Note: the PDK is modified. The flow below ran on ASAP7 with modified .lib files, in which the cells' delays, pin capacitances and power were randomly rescaled. The results are therefore not those of the original ASAP7. The other PDK files (.lef, .gds, wire RC) are unchanged.

<file path="src/rtl/coffee_plant_emulator_if.sv">
// Bus between the coffee_making controller and its plant emulator.
// stuck exists only when PLANT_STUCK_SENSOR_EN is defined.
interface coffee_plant_emulator_if;
  // All signals are levels sampled on every rising clock edge; there is no
  // valid/ready pairing. A drive (m/w/c) counts only on edges where p=1.
  logic       p;
  logic       m;
  logic       w;
  logic       c;
  logic       s;
  logic       st;
  logic       f;
  logic       mwis;
  logic       mwos;
  logic       ewis;
  logic       ewos;
  logic       cwis;
  logic       cwos;
  logic       err;
  logic [8:0] dbg_state;

`ifdef PLANT_STUCK_SENSOR_EN
  logic [2:0] stuck;

  modport master (
    output p, m, w, c, s, st, f, stuck,
    input  mwis, mwos, ewis, ewos, cwis, cwos, err, dbg_state
  );
  modport slave (
    input  p, m, w, c, s, st, f, stuck,
    output mwis, mwos, ewis, ewos, cwis, cwos, err, dbg_state
  );
`else
  modport master (
    output p, m, w, c, s, st, f,
    input  mwis, mwos, ewis, ewos, cwis, cwos, err, dbg_state
  );
  modport slave (
    input  p, m, w, c, s, st, f,
    output mwis, mwos, ewis, ewos, cwis, cwos, err, dbg_state
  );
`endif
endinterface

</file>
<file path="src/rtl/coffee_plant_emulator.sv">
// Plant emulator: three stage channels (MW, E, CW) answer the controller drives with
// registered in/out sensors. Optional stuck-sensor injection: PLANT_STUCK_SENSOR_EN.
module coffee_plant_emulator #(
  parameter int FILL_CYCLES  = 4,
  parameter int DRAIN_CYCLES = 3,
  parameter int CNT_W        = 4
) (
  input logic                    clk,
  input logic                    rst,
  coffee_plant_emulator_if.slave bus
);
  localparam int CNT_MAX = (1 << CNT_W) - 1;

  if (FILL_CYCLES < 1 || FILL_CYCLES > CNT_MAX) begin : g_bad_fill
    $error("FILL_CYCLES=%0d outside legal range 1..%0d", FILL_CYCLES, CNT_MAX);
  end
  if (DRAIN_CYCLES < 1 || DRAIN_CYCLES > CNT_MAX) begin : g_bad_drain
    $error("DRAIN_CYCLES=%0d outside legal range 1..%0d", DRAIN_CYCLES, CNT_MAX);
  end

  localparam logic [CNT_W-1:0] FILL_LAST  = FILL_CYCLES[CNT_W-1:0];
  localparam logic [CNT_W-1:0] DRAIN_LAST = DRAIN_CYCLES[CNT_W-1:0];
  localparam logic [CNT_W-1:0] CNT_ONE    = {{(CNT_W-1){1'b0}}, 1'b1};

  typedef enum logic [2:0] {
    ST_IDLE  = 3'd0,
    ST_FILL  = 3'd1,
    ST_FULL  = 3'd2,
    ST_DRAIN = 3'd3,
    ST_DONE  = 3'd4
  } state_e;

  state_e           state_q [3];
  state_e           state_d [3];
  logic [CNT_W-1:0] cnt_q   [3];
  logic [CNT_W-1:0] cnt_d   [3];
  logic [2:0]       wis_q, wis_d;
  logic [2:0]       wos_q, wos_d;
  logic             err_q, err_d;
  logic [2:0]       drive;
  logic [2:0]       stuck_mask;
  logic             multi_drive;
  logic             unused_inputs;

  assign drive = {bus.c, bus.w, bus.m};

`ifdef PLANT_STUCK_SENSOR_EN
  assign stuck_mask = bus.stuck;
`else
  assign stuck_mask = 3'b000;
`endif

  // Stir and heat indications carry no plant behaviour.
  assign unused_inputs = bus.s ^ bus.st;

  assign multi_drive = (drive[0] & drive[1]) | (drive[0] & drive[2]) | (drive[1] & drive[2]);
  assign err_d       = err_q | ((|drive) & ~bus.p) | multi_drive;

  always_comb begin
    wis_d = '0;
    wos_d = '0;
    for (int i = 0; i < 3; i++) begin
      state_d[i] = state_q[i];
      cnt_d[i]   = cnt_q[i];
      if (bus.f) begin
        state_d[i] = ST_IDLE;
        cnt_d[i]   = '0;
      end else if (bus.p) begin
        case (state_q[i])
          ST_IDLE: begin
            if (drive[i]) begin
              state_d[i] = ST_FILL;
              cnt_d[i]   = CNT_ONE;
            end
          end
          ST_FILL: begin
            if (!drive[i]) begin
              state_d[i] = ST_IDLE;
              cnt_d[i]   = '0;
            end else if (cnt_q[i] == FILL_LAST) begin
              state_d[i] = ST_FULL;
              cnt_d[i]   = '0;
            end else begin
              cnt_d[i] = cnt_q[i] + 1'b1;
            end
          end
          ST_FULL: begin
            if (!drive[i]) begin
              state_d[i] = ST_DRAIN;
              cnt_d[i]   = CNT_ONE;
            end
          end
          ST_DRAIN: begin
            // A returning drive refills before the out-sensor can assert.
            if (drive[i]) begin
              state_d[i] = ST_FILL;
              cnt_d[i]   = CNT_ONE;
            end else if (cnt_q[i] == DRAIN_LAST) begin
              state_d[i] = ST_DONE;
              cnt_d[i]   = '0;
            end else begin
              cnt_d[i] = cnt_q[i] + 1'b1;
            end
          end
          ST_DONE: begin
            if (drive[i]) begin
              state_d[i] = ST_FILL;
              cnt_d[i]   = CNT_ONE;
            end
          end
          default: begin
            state_d[i] = ST_IDLE;
            cnt_d[i]   = '0;
          end
        endcase
      end
      // Sensors are decoded from the next state so they flip on the same edge.
      wis_d[i] = (state_d[i] == ST_FULL) && !stuck_mask[i];
      wos_d[i] = (state_d[i] == ST_DONE);
    end
  end

  always_ff @(posedge clk or negedge rst) begin
    if (!rst) begin
      for (int i = 0; i < 3; i++) begin
        state_q[i] <= ST_IDLE;
        cnt_q[i]   <= '0;
      end
      wis_q <= '0;
      wos_q <= '0;
      err_q <= 1'b0;
    end else begin
      for (int i = 0; i < 3; i++) begin
        state_q[i] <= state_d[i];
        cnt_q[i]   <= cnt_d[i];
      end
      wis_q <= wis_d;
      wos_q <= wos_d;
      err_q <= err_d;
    end
  end

  assign bus.mwis      = wis_q[0];
  assign bus.mwos      = wos_q[0];
  assign bus.ewis      = wis_q[1];
  assign bus.ewos      = wos_q[1];
  assign bus.cwis      = wis_q[2];
  assign bus.cwos      = wos_q[2];
  assign bus.err       = err_q;
  assign bus.dbg_state = {state_q[2], state_q[1], state_q[0]};
endmodule

</file>
<file path="src/flat_wrapper.sv">
// flat-port wrapper written by rule: the top's interface ports become plain ports
module coffee_plant_emulator_flat 
#(
  parameter int FILL_CYCLES  = 4,
  parameter int DRAIN_CYCLES = 3,
  parameter int CNT_W        = 4
)
  (clk, rst, bus_p, bus_m, bus_w, bus_c, bus_s, bus_st, bus_f, bus_mwis, bus_mwos, bus_ewis, bus_ewos, bus_cwis, bus_cwos, bus_err, bus_dbg_state);
  coffee_plant_emulator_if bus_i ();
  input logic clk;
  input logic rst;
  input wire logic [$bits(bus_i.p)-1:0] bus_p;
  input wire logic [$bits(bus_i.m)-1:0] bus_m;
  input wire logic [$bits(bus_i.w)-1:0] bus_w;
  input wire logic [$bits(bus_i.c)-1:0] bus_c;
  input wire logic [$bits(bus_i.s)-1:0] bus_s;
  input wire logic [$bits(bus_i.st)-1:0] bus_st;
  input wire logic [$bits(bus_i.f)-1:0] bus_f;
  output wire logic [$bits(bus_i.mwis)-1:0] bus_mwis;
  output wire logic [$bits(bus_i.mwos)-1:0] bus_mwos;
  output wire logic [$bits(bus_i.ewis)-1:0] bus_ewis;
  output wire logic [$bits(bus_i.ewos)-1:0] bus_ewos;
  output wire logic [$bits(bus_i.cwis)-1:0] bus_cwis;
  output wire logic [$bits(bus_i.cwos)-1:0] bus_cwos;
  output wire logic [$bits(bus_i.err)-1:0] bus_err;
  output wire logic [$bits(bus_i.dbg_state)-1:0] bus_dbg_state;
  assign bus_i.p = bus_p;
  assign bus_i.m = bus_m;
  assign bus_i.w = bus_w;
  assign bus_i.c = bus_c;
  assign bus_i.s = bus_s;
  assign bus_i.st = bus_st;
  assign bus_i.f = bus_f;
  assign bus_mwis = bus_i.mwis;
  assign bus_mwos = bus_i.mwos;
  assign bus_ewis = bus_i.ewis;
  assign bus_ewos = bus_i.ewos;
  assign bus_cwis = bus_i.cwis;
  assign bus_cwos = bus_i.cwos;
  assign bus_err = bus_i.err;
  assign bus_dbg_state = bus_i.dbg_state;
  coffee_plant_emulator #(.FILL_CYCLES(FILL_CYCLES), .DRAIN_CYCLES(DRAIN_CYCLES), .CNT_W(CNT_W)) u_core (.clk(clk), .rst(rst), .bus(bus_i));
endmodule
</file>
<file path="config.mk">
export PLATFORM = asap7
export DESIGN_NAME = coffee_plant_emulator_flat
export DESIGN_NICKNAME = d
export VERILOG_FILES = /design/src/rtl/coffee_plant_emulator_if.sv /design/src/rtl/coffee_plant_emulator.sv /design/src/flat_wrapper.sv
export SDC_FILE = /design/constraint.sdc
export NUM_CORES = 1
export LEC_CHECK = 0
export BUFFER_PORTS_ARGS = -buffer_cell BUFx2_ASAP7_75t_R
export CAP_MARGIN = 20
export CORE_UTILIZATION = 40
export CORNER = WC
export DETAILED_ROUTE_END_ITERATION = 12
export GPL_TIMING_DRIVEN = 0
export PLACE_DENSITY_LB_ADDON = 0.05
export SYNTH_ARGS = -nofsm -noshare
export SYNTH_HDL_FRONTEND = slang
export SYNTH_SLANG_ARGS = --single-unit
export WC_NLDM_LIB_FILES = /design/modified/asap7sc7p5t_AO_RVT_SS_nldm_211120.lib /design/modified/asap7sc7p5t_INVBUF_RVT_SS_nldm_220122.lib /design/modified/asap7sc7p5t_OA_RVT_SS_nldm_211120.lib /design/modified/asap7sc7p5t_SIMPLE_RVT_SS_nldm_211120.lib /design/modified/asap7sc7p5t_SEQ_RVT_SS_nldm_220123.lib
</file>
<file path="constraint.sdc">
# times in ps, capacitances in fF
create_clock -name clk -period 350 [get_ports clk]
set_input_delay 52.5 -clock clk [delete_from_list [all_inputs] [get_ports clk]]
set_output_delay 52.5 -clock clk [all_outputs]
set_load 2 [all_outputs]
</file>
<file path="asap7_excerpts/config.mk">
# Some lines of asap7/config.mk
# A value set with ?= is a default, which the design's own settings replace.
export DONT_USE_CELLS          = *x1p*_ASAP7* *xp*_ASAP7*
export DONT_USE_CELLS          += SDF* ICG*
export MIN_ROUTING_LAYER       ?= M2
export MIN_CLK_ROUTING_LAYER   ?= M4
export MAX_ROUTING_LAYER       ?= M7
</file>
<file path="asap7_excerpts/tech.lef">
# Some lines of asap7/lef/asap7_tech_1x_201209.lef
LAYER M2
  TYPE ROUTING ;
  DIRECTION HORIZONTAL ;
  WIDTH 0.018 ;
  PITCH 0.045 0.036 ;
END M2
LAYER M3
  TYPE ROUTING ;
  DIRECTION VERTICAL ;
  PITCH 0.036 ;
  WIDTH 0.018 ;
END M3
LAYER M4
  TYPE ROUTING ;
  DIRECTION HORIZONTAL ;
  PITCH 0.048 ;
  WIDTH 0.024 ;
END M4
LAYER M5
  TYPE ROUTING ;
  DIRECTION VERTICAL ;
  PITCH 0.048 ;
  WIDTH 0.024 ;
END M5
LAYER M6
  TYPE ROUTING ;
  DIRECTION HORIZONTAL ;
  PITCH 0.064 ;
  WIDTH 0.032 ;
END M6
LAYER M7
  TYPE ROUTING ;
  DIRECTION VERTICAL ;
  PITCH 0.064 ;
  WIDTH 0.032 ;
  TYPE ROUTING ;
  DIRECTION VERTICAL ;
END M7
# Some lines of asap7/lef/asap7sc7p5t_28_R_1x_220121a.lef
SITE asap7sc7p5t
  CLASS CORE ;
  SIZE 0.054 BY 0.270 ;
END asap7sc7p5t
</file>
<file path="asap7_excerpts/setRC.tcl">
# Some lines of asap7/setRC.tcl
# Resistance in kohm and capacitance in fF, per um of wire. Final timing uses extracted values instead.
set_layer_rc -layer M2 -resistance 4.62311E-02 -capacitance 1.84542E-01
set_layer_rc -layer M3 -resistance 3.63251E-02 -capacitance 1.53955E-01
set_layer_rc -layer M4 -resistance 2.03083E-02 -capacitance 1.89434E-01
set_layer_rc -layer M5 -resistance 1.93005E-02 -capacitance 1.71593E-01
set_layer_rc -layer M6 -resistance 1.18619E-02 -capacitance 1.76146E-01
set_layer_rc -layer M7 -resistance 1.25311E-02 -capacitance 1.47030E-01
set_wire_rc -signal -resistance 3.23151E-02 -capacitance 1.73323E-01
set_wire_rc -clock -resistance 5.13971E-02 -capacitance 1.44549E-01
</file>
<file path="asap7_excerpts/modified/cells.lib">
/* modified .lib (not the original values) */
/* Excerpt of the modified library that the flow read. Cells: for some kinds of gate, the type with
   the most total area after synthesis of the first run. Some cells of the worst setup path after
   layout of the first run are included. Some of that path's arcs have their delay table, with only
   the index points near the path's slews and loads. Of an arc's conditions, only those that set its
   delay on the path are kept. The other tables are samples, cut to their first index points. Units
   and nominal conditions, the same in each file, are given once. Other cells, attributes and tables
   are omitted. */
/* /design/modified/asap7sc7p5t_AO_RVT_SS_nldm_211120.lib (modified) */
library (asap7sc7p5t_AO_RVT_SS_nldm_211120) {
  delay_model : table_lookup;
  capacitive_load_unit (1,ff);
  leakage_power_unit : "1pW";
  time_unit : "1ps";
  voltage_unit : "1V";
  nom_voltage : 0.63;
  lu_table_template (delay_template_7x7_x1) {
    variable_1 : input_net_transition;
    variable_2 : total_output_net_capacitance;
  }
  power_lut_template (power_template_7x7_x1) {
    variable_1 : input_transition_time;
    variable_2 : total_output_net_capacitance;
  }
  cell (AO21x1_ASAP7_75t_R) {
    area : 0.08748;
    leakage_power () {
      value : 941.386;
    }
    pin (Y) {
      direction : output;
      function : "(A1 * A2) + (B)";
      max_capacitance : 46.08;
      internal_power () {
        related_pin : "B";
        when : "(!A1 * !A2)";
        rise_power (power_template_7x7_x1) {
          index_1 ("5, 10, 20");
          index_2 ("0.72, 1.44, 2.88");
          values ( \
            "0.105686, 0.109153, 0.111803", \
            "0.102625, 0.106226, 0.109126", \
            "0.0969962, 0.100183, 0.10379" \
          );
        }
      }
    }
    pin (A1) {
      direction : input;
      capacitance : 0.401315;
    }
    pin (A2) {
      direction : input;
      capacitance : 0.412037;
    }
    pin (B) {
      direction : input;
      capacitance : 0.41273;
    }
  }
  cell (AO221x1_ASAP7_75t_R) {
    area : 0.1458;
    pin (Y) {
      direction : output;
      function : "(A1 * A2) + (B1 * B2) + (C)";
      max_capacitance : 46.08;
      timing () {
        related_pin : "B2";
        timing_sense : positive_unate;
        timing_type : combinational;
        when : "(A1 * !A2 * B1 * !C)";
        cell_fall (delay_template_7x7_x1) {
          index_1 ("10, 20");
          index_2 ("1.44, 2.88");
          values ( \
            "43.4138, 51.4477", \
            "45.4657, 53.5318" \
          );
        }
      }
    }
    pin (A1) {
      direction : input;
      capacitance : 0.340981;
    }
    pin (A2) {
      direction : input;
      capacitance : 0.315641;
    }
    pin (B1) {
      direction : input;
      capacitance : 0.377252;
    }
    pin (B2) {
      direction : input;
      capacitance : 0.351828;
    }
    pin (C) {
      direction : input;
      capacitance : 0.349358;
    }
  }
}
/* /design/modified/asap7sc7p5t_INVBUF_RVT_SS_nldm_220122.lib (modified) */
library (asap7sc7p5t_INVBUF_RVT_SS_nldm_211120) {
  lu_table_template (delay_template_7x7_x1) {
    variable_1 : input_net_transition;
    variable_2 : total_output_net_capacitance;
  }
  power_lut_template (power_template_7x7_x1) {
    variable_1 : input_transition_time;
    variable_2 : total_output_net_capacitance;
  }
  cell (BUFx3_ASAP7_75t_R) {
    area : 0.08748;
    pin (Y) {
      direction : output;
      function : "A";
      max_capacitance : 92.16;
      timing () {
        related_pin : "A";
        timing_sense : positive_unate;
        timing_type : combinational;
        cell_rise (delay_template_7x7_x1) {
          index_1 ("5, 10, 20");
          index_2 ("1.44, 2.88, 5.76");
          values ( \
            "23.1252, 27.1644, 34.324", \
            "25.0217, 29.0438, 36.2171", \
            "29.0431, 33.0385, 40.2019" \
          );
        }
      }
    }
    pin (A) {
      direction : input;
      capacitance : 0.493674;
    }
  }
  cell (BUFx6f_ASAP7_75t_R) {
    area : 0.1458;
    leakage_power () {
      value : 3620.93;
    }
    pin (Y) {
      direction : output;
      function : "A";
      max_capacitance : 184.32;
    }
    pin (A) {
      direction : input;
      capacitance : 0.940162;
    }
  }
  cell (INVx1_ASAP7_75t_R) {
    area : 0.04374;
    leakage_power () {
      value : 311.15;
    }
    pin (Y) {
      direction : output;
      function : "!A";
      max_capacitance : 46.08;
      timing () {
        related_pin : "A";
        timing_sense : negative_unate;
        timing_type : combinational;
        cell_fall (delay_template_7x7_x1) {
          index_1 ("40, 80");
          index_2 ("0.72, 1.44, 2.88");
          values ( \
            "15.4481, 20.2388, 27.4548", \
            "20.8332, 27.7392, 37.8639" \
          );
        }
      }
      internal_power () {
        related_pin : "A";
        rise_power (power_template_7x7_x1) {
          index_1 ("5, 10, 20");
          index_2 ("0.72, 1.44");
          values ( \
            "0.137106, 0.139223", \
            "0.133187, 0.136204", \
            "0.128696, 0.130782" \
          );
        }
      }
    }
    pin (A) {
      direction : input;
      capacitance : 0.503526;
    }
  }
}
/* /design/modified/asap7sc7p5t_OA_RVT_SS_nldm_211120.lib (modified) */
library (asap7sc7p5t_OA_RVT_SS_nldm_211120) {
  lu_table_template (delay_template_7x7_x1) {
    variable_1 : input_net_transition;
    variable_2 : total_output_net_capacitance;
  }
  cell (OA211x2_ASAP7_75t_R) {
    area : 0.11664;
    leakage_power () {
      value : 852.994;
    }
    pin (Y) {
      direction : output;
      function : "(A1 * B * C) + (A2 * B * C)";
      max_capacitance : 92.16;
      timing () {
        related_pin : "A1";
        timing_sense : positive_unate;
        timing_type : combinational;
        cell_fall (delay_template_7x7_x1) {
          index_1 ("5, 10, 20");
          index_2 ("1.44, 2.88");
          values ( \
            "34.1245, 38.3907", \
            "34.9754, 39.2484", \
            "36.5583, 40.8266" \
          );
        }
      }
    }
    pin (A1) {
      direction : input;
      capacitance : 0.425367;
    }
    pin (A2) {
      direction : input;
      capacitance : 0.452519;
    }
    pin (B) {
      direction : input;
      capacitance : 0.343045;
    }
    pin (C) {
      direction : input;
      capacitance : 0.352647;
    }
  }
}
/* /design/modified/asap7sc7p5t_SIMPLE_RVT_SS_nldm_211120.lib (modified) */
library (asap7sc7p5t_SIMPLE_RVT_SS_nldm_211120) {
  lu_table_template (delay_template_7x7_x1) {
    variable_1 : input_net_transition;
    variable_2 : total_output_net_capacitance;
  }
  cell (AND3x1_ASAP7_75t_R) {
    area : 0.08748;
    leakage_power () {
      value : 708.666;
    }
    pin (Y) {
      direction : output;
      function : "(A * B * C)";
      max_capacitance : 46.08;
      timing () {
        related_pin : "A";
        timing_sense : positive_unate;
        timing_type : combinational;
        cell_rise (delay_template_7x7_x1) {
          index_1 ("10, 20, 40");
          index_2 ("0.72, 1.44, 2.88");
          values ( \
            "23.5092, 27.606, 34.776", \
            "25.4694, 29.5782, 36.7431", \
            "29.5716, 33.6675, 40.8267" \
          );
        }
      }
    }
    pin (A) {
      direction : input;
      capacitance : 0.411501;
    }
    pin (B) {
      direction : input;
      capacitance : 0.38335;
    }
    pin (C) {
      direction : input;
      capacitance : 0.382757;
    }
  }
  cell (MAJx2_ASAP7_75t_R) {
    area : 0.13122;
    leakage_power () {
      value : 2098.71;
    }
    pin (Y) {
      direction : output;
      function : "(A * B) + (A * C) + (B * C)";
      max_capacitance : 92.16;
      timing () {
        related_pin : "A";
        timing_sense : positive_unate;
        timing_type : combinational;
        cell_rise (delay_template_7x7_x1) {
          index_1 ("5, 10, 20");
          index_2 ("1.44, 2.88");
          values ( \
            "32.9784, 39.1035", \
            "34.5648, 40.6728", \
            "37.8898, 43.9844" \
          );
        }
      }
    }
    pin (A) {
      direction : input;
      capacitance : 0.439145;
    }
    pin (B) {
      direction : input;
      capacitance : 0.826522;
    }
    pin (C) {
      direction : input;
      capacitance : 0.697271;
    }
  }
  cell (NAND2x1_ASAP7_75t_R) {
    area : 0.08748;
    leakage_power () {
      value : 591.542;
    }
    pin (Y) {
      direction : output;
      function : "(!A) + (!B)";
      max_capacitance : 46.08;
      timing () {
        related_pin : "A";
        timing_sense : negative_unate;
        timing_type : combinational;
        cell_rise (delay_template_7x7_x1) {
          index_1 ("5, 10");
          index_2 ("0.72, 1.44");
          values ( \
            "14.4924, 19.0877", \
            "16.0842, 20.719" \
          );
        }
      }
    }
    pin (A) {
      direction : input;
      capacitance : 0.721421;
    }
    pin (B) {
      direction : input;
      capacitance : 0.721066;
    }
  }
  cell (NOR2x1_ASAP7_75t_R) {
    area : 0.08748;
    leakage_power () {
      value : 906.195;
    }
    pin (Y) {
      direction : output;
      function : "(!A * !B)";
      max_capacitance : 46.08;
      timing () {
        related_pin : "A";
        timing_sense : negative_unate;
        timing_type : combinational;
        cell_rise (delay_template_7x7_x1) {
          index_1 ("5, 10, 20");
          index_2 ("0.72, 1.44, 2.88");
          values ( \
            "8.08793, 10.785, 16.1202", \
            "9.03454, 11.7516, 17.1088", \
            "10.6733, 13.4106, 18.8004" \
          );
        }
      }
    }
    pin (A) {
      direction : input;
      capacitance : 0.836782;
    }
    pin (B) {
      direction : input;
      capacitance : 0.850532;
    }
  }
  cell (OR4x1_ASAP7_75t_R) {
    area : 0.10206;
    leakage_power () {
      value : 681.747;
    }
    pin (Y) {
      direction : output;
      function : "(A) + (B) + (C) + (D)";
      max_capacitance : 46.08;
      timing () {
        related_pin : "D";
        timing_sense : positive_unate;
        timing_type : combinational;
        cell_fall (delay_template_7x7_x1) {
          index_1 ("10, 20, 40, 80");
          index_2 ("0.72, 1.44");
          values ( \
            "33.5879, 37.2475", \
            "34.6289, 38.2933", \
            "36.4772, 40.1459", \
            "39.6569, 43.3723" \
          );
        }
      }
    }
    pin (A) {
      direction : input;
      capacitance : 0.493049;
    }
    pin (B) {
      direction : input;
      capacitance : 0.453793;
    }
    pin (C) {
      direction : input;
      capacitance : 0.450209;
    }
    pin (D) {
      direction : input;
      capacitance : 0.467202;
    }
  }
  cell (TIEHIx1_ASAP7_75t_R) {
    area : 0.04374;
    leakage_power () {
      value : 0.880246;
    }
    pin (H) {
      direction : output;
      function : "1";
    }
  }
}
/* /design/modified/asap7sc7p5t_SEQ_RVT_SS_nldm_220123.lib (modified) */
library (asap7sc7p5t_SEQ_RVT_SS_nldm_220123) {
  lu_table_template (delay_template_7x7) {
    variable_1 : input_net_transition;
    variable_2 : total_output_net_capacitance;
  }
  power_lut_template (passive_power_template_7x1) {
    variable_1 : input_transition_time;
  }
  cell (DFFASRHQNx1_ASAP7_75t_R) {
    area : 0.37908;
    leakage_power () {
      value : 2522.77;
    }
    pin (QN) {
      direction : output;
      function : "IQN";
      max_capacitance : 46.08;
      timing () {
        related_pin : "CLK";
        timing_sense : non_unate;
        timing_type : rising_edge;
        cell_rise (delay_template_7x7) {
          index_1 ("40, 80");
          index_2 ("2.88, 5.76, 11.52");
          values ( \
            "83.2382, 100.203, 129.732", \
            "91.5238, 108.488, 138.01" \
          );
        }
      }
    }
    pin (CLK) {
      direction : input;
      capacitance : 0.312467;
      internal_power () {
        when : "(!D * !RESETN * !SETN * !QN)";
        rise_power (passive_power_template_7x1) {
          index_1 ("5, 10");
          values ( \
            "0.248354, 0.246514" \
          );
        }
      }
    }
    pin (D) {
      direction : input;
      capacitance : 0.380024;
    }
    pin (RESETN) {
      direction : input;
      capacitance : 0.506898;
    }
    pin (SETN) {
      direction : input;
      capacitance : 0.739015;
    }
    ff (IQN,IQNN) {
      clear : "!SETN";
      clocked_on : "CLK";
      next_state : "!D";
      preset : "!RESETN";
    }
  }
}
</file>
# results with the modified .lib
# The excerpt's cells in the synthesized netlist of the first run
[synth_cells_by_type]
columns = ["lib_cell", "n", "area_um2"]
rows = [
  ["DFFASRHQNx1", 28, 10.614],
  ["AO21x1", 26, 2.274],
  ["INVx1", 31, 1.356],
  ["AND3x1", 15, 1.312],
  ["BUFx6f", 8, 1.166],
  ["AO221x1", 7, 1.021],
  ["OA211x2", 8, 0.933],
  ["OR4x1", 9, 0.919],
  ["BUFx3", 10, 0.875],
  ["NOR2x1", 9, 0.787],
  ["NAND2x1", 7, 0.612],
  ["MAJx2", 1, 0.131],
  ["TIEHIx1", 1, 0.044],
  ["types not in the excerpt (25)", 100, 10.046],
  ["all cells", 260, 32.091],
]

# Worst setup path after layout of the first run, arc by arc
# With extracted wires. A load is pins plus wire; the timer also models wire resistance, so a delay can differ from the table's value at that load.
[layout_path_start]
path_type = "register to register"
launch_clk_at_ps = 74.3
[layout_path_arcs]
columns = ["lib_cell", "pins", "edge_in_out", "wire_delay_in_ps", "input_transition_ps", "fanout", "load_fF", "arc_delay_ps", "t_out_ps"]
rows = [
  ["DFFASRHQNx1", "CLK->QN", "rise->rise", 0.0, 62.8, 8, 4.76, 98.6, 172.9],
  ["INVx1", "A->Y", "rise->fall", 0.5, 69.6, 3, 1.43, 25.7, 199.1],
  ["OR4x1", "D->Y", "fall->fall", 0.1, 27.0, 2, 1.18, 37.6, 236.8],
  ["OA211x2", "A1->Y", "fall->fall", 0.1, 15.8, 1, 0.44, 32.9, 269.9],
  ["AO221x1", "B2->Y", "fall->fall", 0.0, 13.5, 2, 2.49, 49.8, 319.7],
  ["INVx3", "A->Y", "fall->rise", 0.4, 33.6, 2, 1.00, 11.9, 332.1],
  ["AND3x1", "A->Y", "rise->rise", 0.1, 13.1, 1, 0.81, 24.6, 356.8],
  ["BUFx3", "A->Y", "rise->rise", 0.1, 14.9, 1, 0.44, 24.2, 381.1],
]
[layout_path_end]
arrival_time_ps = 381.1
required_ps = 406.9
setup_slack_ps = 25.8

# results with the modified .lib
==> impl_metrics.env, run 1 <==
export IMPL_ctsHoldBuffers=0
export IMPL_yosys_area_top_type="DFFASRHQNx1"
export IMPL_final_net_count=320
export IMPL_avgSynthCellArea_um2=0.1234
export IMPL_worst_ir_drop_vdd_mv=1.409
export IMPL_r2r_end="u_core.wis_q[1]$_DFF_PN0_"
export IMPL_fp_coreArea_um2=76.98
export IMPL_setup_viol=0
export IMPL_detail_route_iter0_violations=38
export IMPL_grt_usage_pct=6.300
export IMPL_final_setup_skew_ps=6.385
export IMPL_cts_tree="built"
export IMPL_htree_levels=1
export IMPL_tightest_slew_ps=157.6
export IMPL_grt_overflow=0
export IMPL_fmax_mhz=3085
export IMPL_p_leak_nw=237.6
export IMPL_rows=32
export IMPL_cts_resized=0
export IMPL_routed_wl_m3_um=297
export IMPL_synthTopCellsByCount="INVx1 (31), DFFASRHQNx1 (28), AO21x1 (26)"
export IMPL_rsz0062_at_grt="no"
export IMPL_cp_start_kind="register"
export IMPL_clock_latency_ps=75
export IMPL_endpoint_kind="register"
export IMPL_vias=2371
export IMPL_total_power_uw=142.4
export IMPL_hold_path_class="in2async"
export IMPL_dpl_hpwl_um=455
export IMPL_design_area_um2=36.92
export IMPL_rrSetupSlack_ps=26
export IMPL_postCtsSetupBuffers=0
export IMPL_grt_pass1_wl_um=1002
export IMPL_gp_congestion=0.5705
export IMPL_fin_crit_sh_pct=92.62
export IMPL_start_util_pct=41.69
export IMPL_path_clk_slew_ps=64
export IMPL_critPathRequiredTime_ps=407
export IMPL_startpoint="u_core.cnt_q[4]$_DFFE_PN0P_"
export IMPL_period_needed_ps=324.2
export IMPL_clock_path_buffers=2
export IMPL_path_max_fanout=8
export IMPL_via_per_inst=6.340
export IMPL_synth_top_area_share_pct=33.08
export IMPL_grt_pass1_vias=2182
export IMPL_synth_flop_cell="DFFASRHQNx1"
export IMPL_clock_sinks=28
export IMPL_layout_setup_ws_ps=25.84
export IMPL_max_slew_margin_pct=50.75
export IMPL_syn_to_final_growth_pct=15.04
export IMPL_wl_m2_um=253
export IMPL_cts_buffers=3
export IMPL_cap_violations=0
export IMPL_drv_slew=0
export IMPL_fin_cells=374
export IMPL_synth_most_common_cell="INVx1"
export IMPL_drt_wl_total_um=606
export IMPL_synth_seq_area_share_pct=33.08
export IMPL_pre_cts_slack_ps=22.20
export IMPL_port_buffers=19
export IMPL_root_buffer="BUFx2"
export IMPL_hold_worst_slack_ps=5.946
export IMPL_wl_m4_um=44
export IMPL_hold_violations=0
export IMPL_rr_worst_depth=7
export IMPL_die_x_um=10.96
export IMPL_ios=25
export IMPL_design_die_area_um2=120.0
export IMPL_dr_pass1_iters=4
export IMPL_maxUsedRoutingLayer="M5"
export IMPL_async_flop_share_pct=100.0
export IMPL_critPathKind="reg2reg"
export IMPL_ys_ff_latch=28
export IMPL_netlist_area_um2=32.09
export IMPL_yosys_cell_types_count=38
export IMPL_diodes=0
export IMPL_dpl_cell_count=370
export IMPL_yosys_warnings=1
export IMPL_fin_util_pct=47.95
export IMPL_fin_tns_setup_ps=0
export IMPL_postSynthCellCount=260
export IMPL_p_per_area_mw_per_mm2=3858
export IMPL_reg2reg_from="u_core.cnt_q[4]$_DFFE_PN0P_"
export IMPL_drc=0
export IMPL_routedWlPerCell_um=1.620
export IMPL_arrival_ps=381
export IMPL_yosys_top_cells_area="DFFASRHQNx1 (33%), AO21x1 (7.1%), INVx1 (4.2%)"
export IMPL_grt_max_degree=29
export IMPL_post_dp_cell_area_um2=36.52
export IMPL_die_y_um=10.96
export IMPL_final_antenna_net_count=0
export IMPL_drive_gt1_share_pct=33.87
export IMPL_status="finished, final reports clean"
## kinds of logic after synthesis
logic type | count (synthesis) | share of synthesized area, %
fa+ha+maj | 1 | 0.4089
simple gates | 78 | 22.76
other cells | 1 | 0.1363
flops | 28 | 33.08
buf+inv | 78 | 17.90
compound gates | 74 | 25.72
## worst max-delay path: stages (launching register included)
cell and delay (ps):
DFFASRHQNx1 99, INVx1 26, OR4x1 38, OA211x2 33, AO221x1 50, INVx3 12, AND3x1 25, BUFx3 24
## how the worst max path moves through the flow
| stage | to | slack, ps | cells after the start |
|---|---|---|---|
| 5_1_grt | u_core.wis_q[1]$_DFF_PN0_ | 15 | 7 |
| 3_5_place_dp | u_core.cnt_q[6]$_DFFE_PN0P_ | 22 | 8 |
| 2_1_floorplan | u_core.wos_q[1]$_DFF_PN0_ | 41 | 9 |
| 3_3_place_gp | u_core.cnt_q[6]$_DFFE_PN0P_ | 20 | 8 |
| 4_1_cts | u_core.wos_q[1]$_DFF_PN0_ | 25 | 9 |
| 6_report | u_core.wis_q[1]$_DFF_PN0_ | 26 | 7 |
## state kept, by name (all words and copies together) (netlist names)
signal / count
u_core.bus.dbg_state: 9
u_core.wis_q: 3
u_core.cnt_q: 12
u_core.wos_q: 3
u_core.bus.err: 1
## layout make-up
type                    count  area (um2)
fillers                   436       40.07
multi-input cells         153       15.69
flip-flops and latches     28       10.61
plain buffers              35       3.514
inverters                  43       2.231
well taps                  64       1.866
repair buffers             19       1.385
tie cells                  28       1.225
clock buffers               4      0.3937
## power breakdown
part / leakage, nW / total [mW] / switching, mW / internal (mW)
sequential: 34.8 / 0.0599 / 0.00207 / 0.0577
clock: 3.92 / 0.0328 / 0.0177 / 0.0150
combinational: 199 / 0.0498 / 0.0230 / 0.0266
total: 238 / 0.142 / 0.0428 / 0.0994
## cell usage in the layout (no fill, tap or decap), types with 7 or more instances in the layout
| cell | Yosys | layout |
|---|---|---|
| AND4x1 | 9 | 9 |
| OA211x2 | 8 | 8 |
| BUFx2 | 15 | 37 |
| INVx1 | 31 | 31 |
| TIEHIx1 | 1 | 28 |
| OR4x1 | 9 | 9 |
| NAND2x1 | 7 | 7 |
| AO221x1 | 7 | 7 |
| BUFx3 | 10 | 10 |
| NOR2x1 | 9 | 9 |
| OR3x1 | 10 | 10 |
| DFFASRHQNx1 | 28 | 28 |
| BUFx6f | 8 | 8 |
| AND2x2 | 8 | 8 |
| OA21x2 | 9 | 9 |
| AO21x1 | 26 | 26 |
| AND3x1 | 15 | 15 |
## layer usage
layer,up-vias,global-route usage (%)
M1,960,-
M7,-,0
M3,99,12.51
M6,0,0
M5,0,1.380
M4,10,1.728
M2,1302,14.98
Power figures use the tool's default switching activity.
==> inputs of run 2 (changes only) <==
--- a/config.mk
+++ b/config.mk
@@ -7,6 +7,8 @@
 export LEC_CHECK = 0
 export BUFFER_PORTS_ARGS = -buffer_cell BUFx2_ASAP7_75t_R
 export CAP_MARGIN = 20
+export CORE_ASPECT_RATIO = 0.7
+export CORE_MARGIN = 1
 export CORE_UTILIZATION = 40
 export CORNER = WC
 export DETAILED_ROUTE_END_ITERATION = 12
# results with the modified .lib
==> run 2 against run 1 <==
  * Via count increased by 2.2%
  * Clock skew decreased by 1.3 ps
  * Global-route usage increased by 0.050 points
  * Die area increased by 0.48%
  * Register-to-register slack about the same
  * Sequential share of layout area increased by 0.24 points
  * Total power decreased by 0.34%
  * Fmax decreased by 0.43%
  * Clock-buffer cell count decreased by 1
  * Sequential power about the same
  * Sequential cell count unchanged
  * Largest power group unchanged
==> impl_metrics.env, run 2 (synthesis results as in run 1) <==
export IMPL_fin_cells=364
export IMPL_r2r_end="u_core.cnt_q[2]$_DFFE_PN0P_"
export IMPL_dr_pass1_iters=3
export IMPL_post_dp_cell_area_um2=36.23
export IMPL_critPathRequiredTime_ps=429
export IMPL_critPathBufInv=2
export IMPL_layout_commonest_cell="BUFx2"
export IMPL_htree_levels=1
export IMPL_tightest_slew_ps=165.9
export IMPL_ctsHoldBuffers=0
export IMPL_cap_violations=0
export IMPL_final_antenna_net_count=0
export IMPL_fmax_mhz=3072
export IMPL_fin_crit_sh_pct=93.02
export IMPL_cp_common_cell="AO21x1"
export IMPL_clock_path_buffers=2
export IMPL_drc=0
export IMPL_max_slew_margin_pct=48.14
export IMPL_drive_gt1_share_pct=33.87
export IMPL_postCtsSetupBuffers=0
export IMPL_root_buffer="BUFx4"
export IMPL_die_y_um=9.493
export IMPL_rr_worst_depth=8
export IMPL_rows=27
export IMPL_vias=2423
export IMPL_p_per_area_mw_per_mm2=3877
export IMPL_path_clk_slew_ps=41
export IMPL_crit_family="compound AO/OA/AOI/OAI gates"
export IMPL_grt_pass1_vias=2182
export IMPL_diodes=0
export IMPL_reg2reg_from="u_core.bus.dbg_state[7]$_DFF_PN0_"
export IMPL_detail_route_iter0_violations=101
export IMPL_rsz0062_at_grt="no"
export IMPL_routed_wl_m3_um=274
export IMPL_fin_tns_setup_ps=0
export IMPL_drt_wl_total_um=611
export IMPL_worst_ir_drop_vdd_mv=1.665
export IMPL_top_register="u_core.cnt_q"
export IMPL_clock_latency_ps=82
export IMPL_slowest_delay_ps=81
export IMPL_port_buffers=19
export IMPL_hold_violations=0
export IMPL_design_area_um2=36.61
export IMPL_gp_congestion=0.5405
export IMPL_clock_sinks=28
export IMPL_cp_start_kind="register"
export IMPL_p_leak_nw=237.3
export IMPL_final_setup_skew_ps=5.093
export IMPL_cts_buffers=3
export IMPL_fill_cells=432
export IMPL_grt_pass1_wl_um=1007
export IMPL_slowest_stage="DFFASRHQNx1"
export IMPL_largest_reg_flops=12
export IMPL_wl_m2_um=271
export IMPL_period_needed_ps=325.6
export IMPL_grt_overflow=0
export IMPL_ios=25
export IMPL_cp_cell_sequence="BUFx12f -> AND2x2 -> AO22x1 -> AND3x1 -> OA211x2 -> AO21x1 -> AO21x1 -> BUFx3"
export IMPL_grt_max_degree=29
export IMPL_final_net_count=320
export IMPL_dpl_hpwl_um=463.7
export IMPL_dpl_cell_count=360
export IMPL_fp_coreArea_um2=77.55
export IMPL_cts_tree="built"
export IMPL_syn_to_final_growth_pct=14.08
export IMPL_mostFrequentLayoutCells="BUFx2 (34), INVx1 (31), DFFASRHQNx1 (28), TIEHIx1 (28), AO21x1 (26)"
export IMPL_wl_m4_um=51
export IMPL_cts_resized=0
export IMPL_grt_usage_pct=6.350
export IMPL_path_max_fanout=9
export IMPL_status="finished, final reports clean"
export IMPL_drv_slew=0
export IMPL_critPathKind="reg2reg"
export IMPL_start_util_pct=41.38
export IMPL_hold_path_class="in2async"
export IMPL_design_die_area_um2=120.6
export IMPL_via_per_inst=6.657
export IMPL_arrival_ps=405
export IMPL_setup_viol=0
export IMPL_rrSetupSlack_ps=24
export IMPL_endpoint_kind="register"
export IMPL_routedWlPerCell_um=1.679
export IMPL_die_x_um=12.71
-- run 2: changes by cell type in the layout (fill, tap and decap cells not counted), sizes merged --
cell  previous run  this run
BUF             58        57
INV             43        44
-- run 2: worst max-delay path by stage --
stage | end | start | slack, ps | cells after the start
detailed placement | u_core.cnt_q[6]$_DFFE_PN0P_ | bus_p | 20 | 8
global route | u_core.wis_q[1]$_DFF_PN0_ | u_core.cnt_q[4]$_DFFE_PN0P_ | 14 | 7
CTS | u_core.wis_q[2]$_DFF_PN0_ | u_core.cnt_q[0]$_DFFE_PN0P_ | 25 | 8
floorplan | u_core.wos_q[1]$_DFF_PN0_ | u_core.bus.dbg_state[4]$_DFF_PN0_ | 41 | 9
global placement | u_core.cnt_q[6]$_DFFE_PN0P_ | bus_p | 18 | 8
finish | u_core.cnt_q[2]$_DFFE_PN0P_ | u_core.bus.dbg_state[7]$_DFF_PN0_ | 24 | 8
-- run 2: power by group --
part / switching (mW) / internal [mW]
combinational: 0.0230 / 0.0266
sequential: 0.00212 / 0.0578
clock: 0.0182 / 0.0140
total: 0.0433 / 0.0984
-- run 2: layout make-up --
| cell class | count | area, um2 | area share (%) |
|---|---|---|---|
| tap | 54 | 1.575 | 4.301 |
| inverter | 43 | 2.231 | 6.093 |
| buffer | 35 | 3.514 | 9.598 |
| timing repair buffer | 19 | 1.385 | 3.783 |
| tie | 28 | 1.225 | 3.345 |
| clock buffer | 3 | 0.3062 | 0.8363 |
| multi-input combinational | 153 | 15.69 | 42.85 |
| sequential | 28 | 10.61 | 28.99 |
| clock inverter | 1 | 0.07290 | 0.1991 |
-- run 2: per-stage QoR --
stage / total power [mW] / setup slack (ps) / hold slack [ps] / utilization (%)
final: 0.1419 / 24.43 / 3.870 / 47.21
after global routing: 0.1482 / 14.28 / 11.54 / 47.21
after CTS: 0.1435 / 25.13 / 8.501 / 47.21
after detailed placement: 0.1116 / 20.18 / 88.63 / 46.72
after global placement: 0.1117 / 17.93 / 89.84 / 46.72
after floorplan: 0.1035 / 40.70 / 31.03 / -
-- run 2: routing by layer --
layer | vias to the layer above | track usage, % | share of wire (%)
M5 | 0 | 1.200 | 2.1
M1 | 960 | - | -
M4 | 14 | 2.316 | 8.3
M3 | 107 | 11.43 | 45
M2 | 1342 | 15.97 | 44
M6 | 0 | 0 | 0
M7 | - | 0 | 0
==> inputs of run 3 (changes only) <==
--- a/config.mk
+++ b/config.mk
@@ -11,6 +11,7 @@
 export CORE_MARGIN = 1
 export CORE_UTILIZATION = 40
 export CORNER = WC
+export CTS_BUF_LIST = BUFx8_ASAP7_75t_R
 export DETAILED_ROUTE_END_ITERATION = 12
 export GPL_TIMING_DRIVEN = 0
 export PLACE_DENSITY_LB_ADDON = 0.05
# results with the modified .lib
==> run 3 against run 2 <==
  * Combinational power hardly changed
  * Non-clock buffer count stayed put
  * Clock-buffer cell count stayed put
  * Cell area is 0.60% higher
  * Critical path depth stayed put
  * Largest power group unchanged
  * Total power is 8.9% higher
  * Worst setup slack hardly changed
  * Highest routed layer unchanged
  * Sequential cell count stayed put
  * Routed wire length is 0.65% higher
==> impl_metrics.env, run 3 (synthesis results as in run 1) <==
export IMPL_status="finished, final reports clean"
export IMPL_grt_usage_pct=6.362
export IMPL_grt_pass1_wl_um=1010
export IMPL_final_setup_skew_ps=2.935
export IMPL_detail_route_iter0_violations=94
export IMPL_max_slew_margin_pct=47.95
export IMPL_cp_start_kind="register"
export IMPL_worst_ir_drop_vdd_mv=2.029
export IMPL_clock_sinks=28
export IMPL_layout_commonest_cell="BUFx2"
export IMPL_grt_overflow=0
export IMPL_htree_levels=1
export IMPL_endpoint_kind="register"
export IMPL_drive_gt1_share_pct=33.87
export IMPL_fmax_mhz=3072
export IMPL_drt_wl_total_um=615
export IMPL_setup_viol=0
export IMPL_ctsHoldBuffers=0
export IMPL_rsz0062_at_grt="no"
export IMPL_hold_path_class="in2async"
export IMPL_path_max_fanout=8
export IMPL_period_needed_ps=325.5
export IMPL_drv_slew=0
export IMPL_die_y_um=9.493
export IMPL_drc=0
export IMPL_fill_cells=431
export IMPL_cts_resized=0
export IMPL_dr_pass1_iters=4
export IMPL_final_antenna_net_count=0
export IMPL_vias=2428
export IMPL_clock_path_buffers=2
export IMPL_syn_to_final_growth_pct=14.76
export IMPL_cts_tree="built"
export IMPL_routedWlPerCell_um=1.690
export IMPL_clock_latency_ps=69
export IMPL_tightest_slew_ps=166.5
export IMPL_rows=27
export IMPL_die_x_um=12.71
export IMPL_pre_cts_slack_ps=20.18
export IMPL_p_per_area_mw_per_mm2=4195
export IMPL_final_net_count=320
export IMPL_gp_congestion=0.5405
export IMPL_post_dp_cell_area_um2=36.23
export IMPL_design_die_area_um2=120.6
export IMPL_hold_violations=0
export IMPL_hold_worst_slack_ps=19.67
export IMPL_rr_worst_depth=8
export IMPL_cts_buffers=3
export IMPL_arrival_ps=374
export IMPL_cap_violations=0
export IMPL_fp_coreArea_um2=77.55
export IMPL_top_register="u_core.cnt_q"
export IMPL_total_power_uw=154.5
export IMPL_fin_crit_sh_pct=93.01
export IMPL_path_clk_slew_ps=26
export IMPL_postCtsSetupBuffers=0
export IMPL_port_buffers=19
export IMPL_root_buffer="BUFx8"
export IMPL_ios=25
export IMPL_layout_setup_ws_ps=24.46
export IMPL_critPathKind="reg2reg"
export IMPL_startpoint="u_core.cnt_q[0]$_DFFE_PN0P_"
export IMPL_multi_input_area_um2=15.69
export IMPL_regArea_um2=10.61
export IMPL_grt_pass1_vias=2177
export IMPL_reg2reg_from="u_core.cnt_q[0]$_DFFE_PN0P_"
export IMPL_fin_tns_setup_ps=0
export IMPL_critPathRequiredTime_ps=399
export IMPL_start_util_pct=41.38
export IMPL_diodes=0
export IMPL_via_per_inst=6.670
export IMPL_design_area_um2=36.83
export IMPL_grt_max_degree=29
export IMPL_dpl_hpwl_um=463.7
export IMPL_mostFrequentLayoutCells="BUFx2 (34), INVx1 (31), DFFASRHQNx1 (28), TIEHIx1 (28), AO21x1 (26)"
export IMPL_p_leak_nw=240.5
export IMPL_largest_reg_flops=12
==> run 3: changes by cell type in the layout (fill, tap and decap cells not counted) <==
cell	change
BUFx4	-3
BUFx8	+3
==> run 3: area by class of cell <==
type	count	area share [%]
Multi-Input combinational cell	153	42.60
Tap cell	54	4.276
Inverter	43	6.057
Timing Repair Buffer	19	3.761
Tie cell	28	3.325
Clock inverter	1	0.1979
Buffer	35	9.541
Sequential cell	28	28.82
Clock buffer	3	1.425
==> run 3: path summary, 6_finish.rpt <==
path,to,slack [ps]
setup / recovery,u_core.wis_q[2]$_DFF_PN0_,24
hold / removal,u_core.cnt_q[2]$_DFFE_PN0P_,20
setup reg to reg,u_core.wis_q[2]$_DFF_PN0_,24
hold reg to reg,u_core.bus.dbg_state[2]$_DFF_PN0_,87
max in group asynchronous,u_core.wis_q[0]$_DFF_PN0_,297
min in group clk,u_core.bus.dbg_state[5]$_DFF_PN0_,42
==> run 3: metrics by stage <==
stage | util, % | instances
3_5_place_dp | 46.72 | 360
3_3_place_gp | 46.72 | 360
5_1_grt | 47.49 | 364
6_report | 47.49 | 364
2_1_floorplan | - | 287
4_1_cts | 47.49 | 364
==> run 3: metal layers <==
layer / wire length [um] / GRT usage (%) / up-vias
M1: - / - / 960
M2: 277 / 15.85 / 1352
M3: 276 / 11.58 / 102
M4: 47 / 2.316 / 14
M5: 13 / 1.200 / 0
M6: 0 / 0 / 0
M7: 0 / 0 / -
==> run 3: where the power goes <==
| group | internal (mW) | total [mW] | switching [mW] | leakage [nW] |
|---|---|---|---|---|
| logic | 0.0266 | 0.0498 | 0.0230 | 199 |
| registers | 0.0582 | 0.0603 | 0.00211 | 34.8 |
| clock network | 0.0251 | 0.0443 | 0.0193 | 6.80 |
| total | 0.110 | 0.155 | 0.0444 | 240 |
==> run 3: worst max-delay path: stages (launching register included) <==
cell and delay, ps:
DFFASRHQNx1 65, BUFx3 42, NOR2x1 13, AND3x1 40, AO21x1 32, OA21x2 21, AO221x1 38, OA211x2 31
BUFx6f 22
